### config.mk
export PLATFORM = asap7
export DESIGN_NAME = trigger_sequencer
export DESIGN_NICKNAME = d
export VERILOG_FILES = /design/src/rtl/trigger_sequencer.sv
export SDC_FILE = /design/constraint.sdc
export NUM_CORES = 1
export LEC_CHECK = 0
export ABC_AREA = 1
export BUFFER_PORTS_ARGS = -buffer_cell BUFx4_ASAP7_75t_R
export CAP_MARGIN = 20
export CORE_ASPECT_RATIO = 2
export CORE_MARGIN = 1
export CORE_UTILIZATION = 41
export CORNER = TC
export DETAILED_ROUTE_END_ITERATION = 16
export GPL_TIMING_DRIVEN = 0
export PLACE_DENSITY_LB_ADDON = 0.05
export SYNTH_ARGS = -nofsm -noshare
export SYNTH_HDL_FRONTEND = slang
export SYNTH_SLANG_ARGS = --single-unit
### constraint.sdc
# times in ps, capacitances in fF
create_clock -name clk -period 1020 [get_ports clk]
set_input_delay 306 -clock clk [delete_from_list [all_inputs] [get_ports clk]]
set_output_delay 306 -clock clk [all_outputs]
set_load 2 [all_outputs]
### src/rtl/trigger_sequencer.sv
// Multi-stage sequential trigger on the logic-analyser sample path.
// Samples pass through one register stage and are tagged with arm/trigger/end events.
module trigger_sequencer #(
  parameter int BDW = 32,
  parameter int BAW = 6,
  parameter int SDW = 32,
  parameter int TSN = 4,
  parameter int TCW = 16,
  parameter int TSW = (TSN > 1) ? $clog2(TSN) : 1
) (
  input  logic           clk,
  input  logic           rst,
  output logic           bus_wready,
  input  logic           bus_wvalid,
  input  logic [BAW-1:0] bus_waddr,
  input  logic [BDW-1:0] bus_wdata,
  output logic           sti_tready,
  input  logic           sti_tvalid,
  input  logic [SDW-1:0] sti_tdata,
  input  logic           sto_tready,
  output logic           sto_tvalid,
  output logic [1:0]     sto_tevent,
  output logic [SDW-1:0] sto_tdata,
  output logic [1:0]     sts_state,
  output logic [TSW-1:0] sts_stage
);

  // state | meaning
  // IDLE  | not armed, no tagging
  // ARMED | walking the stage table
  // POST  | triggered, counting post-trigger samples
  // DONE  | capture finished, waiting for rearm
  localparam logic [1:0] ST_IDLE  = 2'd0;
  localparam logic [1:0] ST_ARMED = 2'd1;
  localparam logic [1:0] ST_POST  = 2'd2;
  localparam logic [1:0] ST_DONE  = 2'd3;

  localparam logic [1:0] EV_NONE = 2'b00;
  localparam logic [1:0] EV_ARM  = 2'b01;
  localparam logic [1:0] EV_TRIG = 2'b10;
  localparam logic [1:0] EV_END  = 2'b11;

  localparam int SIW = BAW - 3;
  localparam logic [TCW-1:0] CNT_MAX = '1;

  logic [SDW-1:0] val  [TSN];
  logic [SDW-1:0] msk  [TSN];
  logic [TCW-1:0] cnt  [TSN];
  logic           cons [TSN];
  logic [TCW-1:0] post;
  logic [TSW-1:0] last;

  logic [1:0]     state;
  logic [TSW-1:0] stage;
  logic [TCW-1:0] occ;
  logic [TCW-1:0] pcnt;
  logic           pend;

  logic           xfer;
  logic           wr_glob;
  logic           wr_stage;
  logic [SIW-1:0] widx;
  logic           cmd_arm;
  logic           cmd_abort;

  assign bus_wready = 1'b1;
  assign sti_tready = !sto_tvalid | sto_tready;
  assign xfer       = sti_tvalid & sti_tready;
  assign sts_state  = state;
  assign sts_stage  = stage;

  assign wr_glob   = bus_wvalid & ~bus_waddr[BAW-1];
  assign wr_stage  = bus_wvalid &  bus_waddr[BAW-1];
  assign widx      = bus_waddr[BAW-2:2];
  assign cmd_abort = wr_glob & (bus_waddr[BAW-2:0] == '0) & bus_wdata[1];
  assign cmd_arm   = wr_glob & (bus_waddr[BAW-2:0] == '0) & bus_wdata[0];

  logic [SDW-1:0] s_val;
  logic [SDW-1:0] s_msk;
  logic [TCW-1:0] s_cnt;
  logic           s_cons;
  logic           hit;
  logic [TCW-1:0] eff;
  logic [TCW-1:0] occ_inc;
  logic [TCW-1:0] pcnt_inc;
  logic [TSW-1:0] last_eff;

  logic [1:0]     state_n;
  logic [TSW-1:0] stage_n;
  logic [TCW-1:0] occ_n;
  logic [TCW-1:0] pcnt_n;
  logic           pend_n;
  logic [1:0]     ev;

  always_comb begin
    s_val    = val[stage];
    s_msk    = msk[stage];
    s_cnt    = cnt[stage];
    s_cons   = cons[stage];
    hit      = ((sti_tdata ^ s_val) & s_msk) == '0;
    eff      = (s_cnt == '0) ? TCW'(1) : s_cnt;
    occ_inc  = (occ == CNT_MAX) ? occ : occ + TCW'(1);
    pcnt_inc = (pcnt == CNT_MAX) ? pcnt : pcnt + TCW'(1);
    last_eff = (int'(last) >= TSN) ? TSW'(TSN - 1) : last;

    state_n = state;
    stage_n = stage;
    occ_n   = occ;
    pcnt_n  = pcnt;
    pend_n  = pend;
    ev      = EV_NONE;

    case (state)
      ST_ARMED: begin
        if (pend) begin
          ev     = EV_ARM;
          pend_n = 1'b0;
        end
        if (hit) begin
          if (occ_inc == eff) begin
            occ_n = '0;
            if (stage == last_eff) begin
              ev      = EV_TRIG;
              state_n = (post == '0) ? ST_DONE : ST_POST;
            end else begin
              stage_n = stage + TSW'(1);
            end
          end else begin
            occ_n = occ_inc;
          end
        end else if (s_cons) begin
          occ_n = '0;
        end
      end
      ST_POST: begin
        pcnt_n = pcnt_inc;
        if (pcnt_inc == post) begin
          ev      = EV_END;
          state_n = ST_DONE;
        end
      end
      default: ;
    endcase
  end

  always_ff @(posedge clk) begin
    if (rst) begin
      for (int i = 0; i < TSN; i++) begin
        val[i]  <= '0;
        msk[i]  <= '0;
        cnt[i]  <= '0;
        cons[i] <= 1'b0;
      end
      post <= '0;
      last <= TSW'(TSN - 1);
    end else begin
      if (wr_glob && bus_waddr[BAW-2:0] == (BAW-1)'(1))
        post <= bus_wdata[TCW-1:0];
      if (wr_glob && bus_waddr[BAW-2:0] == (BAW-1)'(2))
        last <= bus_wdata[TSW-1:0];
      for (int i = 0; i < TSN; i++) begin
        if (wr_stage && widx == SIW'(i)) begin
          case (bus_waddr[1:0])
            2'd0: val[i] <= bus_wdata[SDW-1:0];
            2'd1: msk[i] <= bus_wdata[SDW-1:0];
            2'd2: begin
              cnt[i]  <= bus_wdata[TCW-1:0];
              cons[i] <= bus_wdata[TCW];
            end
            default: ;
          endcase
        end
      end
    end
  end

  // A control command in the same cycle as a transfer takes the FSM;
  // that sample passes untagged and the arm tag lands on the next one.
  always_ff @(posedge clk) begin
    if (rst) begin
      sto_tvalid <= 1'b0;
      sto_tevent <= EV_NONE;
      sto_tdata  <= '0;
      state      <= ST_IDLE;
      stage      <= '0;
      occ        <= '0;
      pcnt       <= '0;
      pend       <= 1'b0;
    end else begin
      if (xfer) begin
        sto_tvalid <= 1'b1;
        sto_tdata  <= sti_tdata;
        sto_tevent <= (cmd_arm | cmd_abort) ? EV_NONE : ev;
      end else if (sto_tready) begin
        sto_tvalid <= 1'b0;
      end

      if (cmd_abort) begin
        state <= ST_IDLE;
        stage <= '0;
        occ   <= '0;
        pcnt  <= '0;
        pend  <= 1'b0;
      end else if (cmd_arm) begin
        state <= ST_ARMED;
        stage <= '0;
        occ   <= '0;
        pcnt  <= '0;
        pend  <= 1'b1;
      end else if (xfer) begin
        state <= state_n;
        stage <= stage_n;
        occ   <= occ_n;
        pcnt  <= pcnt_n;
        pend  <= pend_n;
      end
    end
  end

endmodule

==> reports/results.txt <==
DR DRC count: 0
Dpl hpwl: 9649 um
Run status: completed
Max-capacitance violation count: 0
P&R area growth vs syn: 8.874%
Gpl congestion: 0.6516
RSZ-0062 raised after global routing: false
Clock-pin slew on the worst setup and hold paths: 18 ps
Final instance area: 361.9 um2
Crit. End Element: output port
Post-synth top flop: DFFHQNx1
DRT iter0 DRCs: 603
Fin. Hold Viols: 0
Hold_buf cts: 0
Pin count of the biggest net entering global routing: 28
Area of the multi-input gates: 173.2 um2
Place WS: 310.1 ps
Critical Path RT: 714 ps
Pwr Density: 2642 nW/um2
PnR worst setup slack: 310.5 ps
Synth Register Bits: 416
H-tree levels: 1
Final Non-Filler Cells: 3,199
Final worst-path cycle share: 69.56%
Flop pwr share: 51.2%
Via count: 26,440
Global-route wire length before repair: 16,450 um
M2 wire length: 3473 um
Post-layout minimum cycle time: 709.5 ps
Mapped cell area: 332.4 um2
Average size of a mapped cell: 0.1205 um2
Chip height: 42.27 um
Area of the core: 802.7 um2
Distinct cell type count after synthesis: 36
Critical path class: input pin to output port
Boundary pin count: 116
Hold WS: 53.50 ps
Inserted Diodes: 0
Vias/cell: 8.265
Min-delay worst type: register to register
Switching portion of total power: 25.04%
Worst slew margin: 62.93%
NumNets Final: 2,962
Initial core utilization: 41.41%
DP Area: 351.7 um2
Flip-flop and latch area: 121.3 um2
Gr ovfl total: 0
CTS tree: done
Combinational power share: 9.3%
Worst slew pin tran: 118.6 ps
VDD IR-drop max: 1.206 mV
Clock insertion delay at the later pin of the skew report: 100 ps
All-layer global routing usage: 15.40%
Number of setup violations in the final report: 0
Net Sw Power: 0.2394 mW
CTS root buf: BUFx8
Worst Skew: 13.40 ps
Rows: 148
PostCTS Resize Cnt: 0
Drt total wl: 12,260 um
Cell count after synthesis: 2,758
M3 Routed Length: 7061 um
Post-CTS Setup Bufs: 0
Die area: 935.5 um2
Wire per inst: 3.831 um
Die Wd: 22.13 um
Layout cell share with drive strength beyond 1: 21.29%
Clock share of power: 39.5%
Post-route ant nets: 0
WP data arrival: 404 ps
Maximum buffer depth of the clock tree: 3
Clock sinks: 416
Final Max Tran Viols: 0
TritonRoute pass-1 iters: 4
Filler cell count in the final layout: 4,190
Reg2reg setup slack: 458 ps
Upper clock frequency limit: 1.409 GHz
Int Pwr: 0.7163 mW
YS warnings: 1
Crit start category: input pin
Leakage power: 350.0 nW
Vias in the first global route: 23,403
Fraction of registers with async set/reset: 0%
I/O Buffers: 105
Setup TNS: 0 ps
Post-placement cell count: 3,159
Crit-path max FO: 5
CTS Buf Count: 22
DR WL M4: 723 um
Post-Syn Nets: 2,833
Sequential fraction of the synthesis area: 36.50%
==> worst max-delay path: stages <==
cell	delay, ps
BUFx4	22
OR2x2	22
BUFx2	24
BUFx4	30
==> power by group through the flow <==
stage          clock (mW)  combinational (mW)  sequential [mW]
2_1_floorplan           0              0.0524            0.508
3_5_place_dp            0              0.0879            0.509
5_1_grt             0.391              0.0912            0.489
4_1_cts             0.378              0.0881            0.491
3_3_place_gp            0              0.0876            0.509
6_report            0.377              0.0889            0.490
==> path summary, 6_finish.rpt <==
check                from           end  depth (start not counted)
max reg2reg      register       occ[13]                         16
min          sts_state[1]  sts_state[1]                          1
min reg2reg  sts_state[1]  sts_state[1]                          1
max            sto_tready    sti_tready                          4
==> placed cells by master (no fill, tap or decap), types with 18 or more instances in the layout <==
cell type and instances:
NAND3x1 26, OA21x2 98, NOR2x1 245, DFFHQNx1 416, AND2x2 60, XOR2x2 29
BUFx4 105, BUFx2 181, AOI21x1 91, AO32x1 325, NAND2x1 283, AO21x1 147
OA211x2 27, BUFx16f 20, BUFx3 18, AND3x1 48, INVx1 472, OAI21x1 168
==> state kept, by name (all words and copies together) (netlist names), named ones only <==
| signal | count |
|---|---|
| last | 2 |
| post | 16 |
| sto_tevent | 2 |
| pcnt | 16 |
| pend | 1 |
| msk | 128 |
| sto_tvalid | 1 |
| occ | 16 |
| sts_state | 2 |
| cnt | 64 |
| val | 128 |
| sts_stage | 2 |
| sto_tdata | 32 |
| cons | 4 |
==> final cells by class <==
class                           count  share of cell area [%]
Buffer                            214                   4.714
Clock buffer                       33                   2.566
Clock inverter                      7                  0.2377
Inverter                          474                   5.737
Multi-Input combinational cell   1653                   47.86
Sequential cell                   416                   33.52
Tap cell                          296                   2.385
Tie cell                            1                 0.01209
Timing Repair Buffer              105                   2.961
==> metrics by stage <==
| stage | utilization (%) | power, mW |
|---|---|---|
| 2_1_floorplan | - | 0.5608 |
| 3_5_place_dp | 43.82 | 0.5965 |
| 6_report | 45.08 | 0.9560 |
| 3_3_place_gp | 43.82 | 0.5962 |
| 5_1_grt | 45.08 | 0.9709 |
| 4_1_cts | 45.08 | 0.9568 |
==> layer usage <==
layer	global-route usage (%)	vias up	share of wire [%]
M7	0.4391	-	0.44
M1	-	9574	-
M5	7.607	8	7.7
M2	25.75	15065	28
M6	0.01357	8	0.016
M4	2.057	319	5.9
M3	37.82	1466	58
==> logic make-up after synthesis <==
family          Yosys count  share of synthesized area, %
compound gates          885                         29.64
simple gates            721                         20.20
buf+inv                 688                         11.38
flops                   416                         36.50
xor+xnor                 47                         2.277
other cells               1                       0.01316
==> cell usage after synthesis, types with 27 or more instances <==
cell        n  area share [%]
AND2x2     60             1.6
AND3x1     48             1.3
AO21x1    147             3.9
AO32x1    325              11
AOI21x1    91             3.2
BUFx2     180             3.9
DFFHQNx1  416              36
INVx1     472             6.2
NAND2x1   283             7.4
NOR2x1    245             6.4
OA211x2    27            0.95
OA21x2     98             3.0
OAI21x1   168             5.9
XOR2x2     29             1.4
No activity file was read; power rests on OpenSTA's default activity.
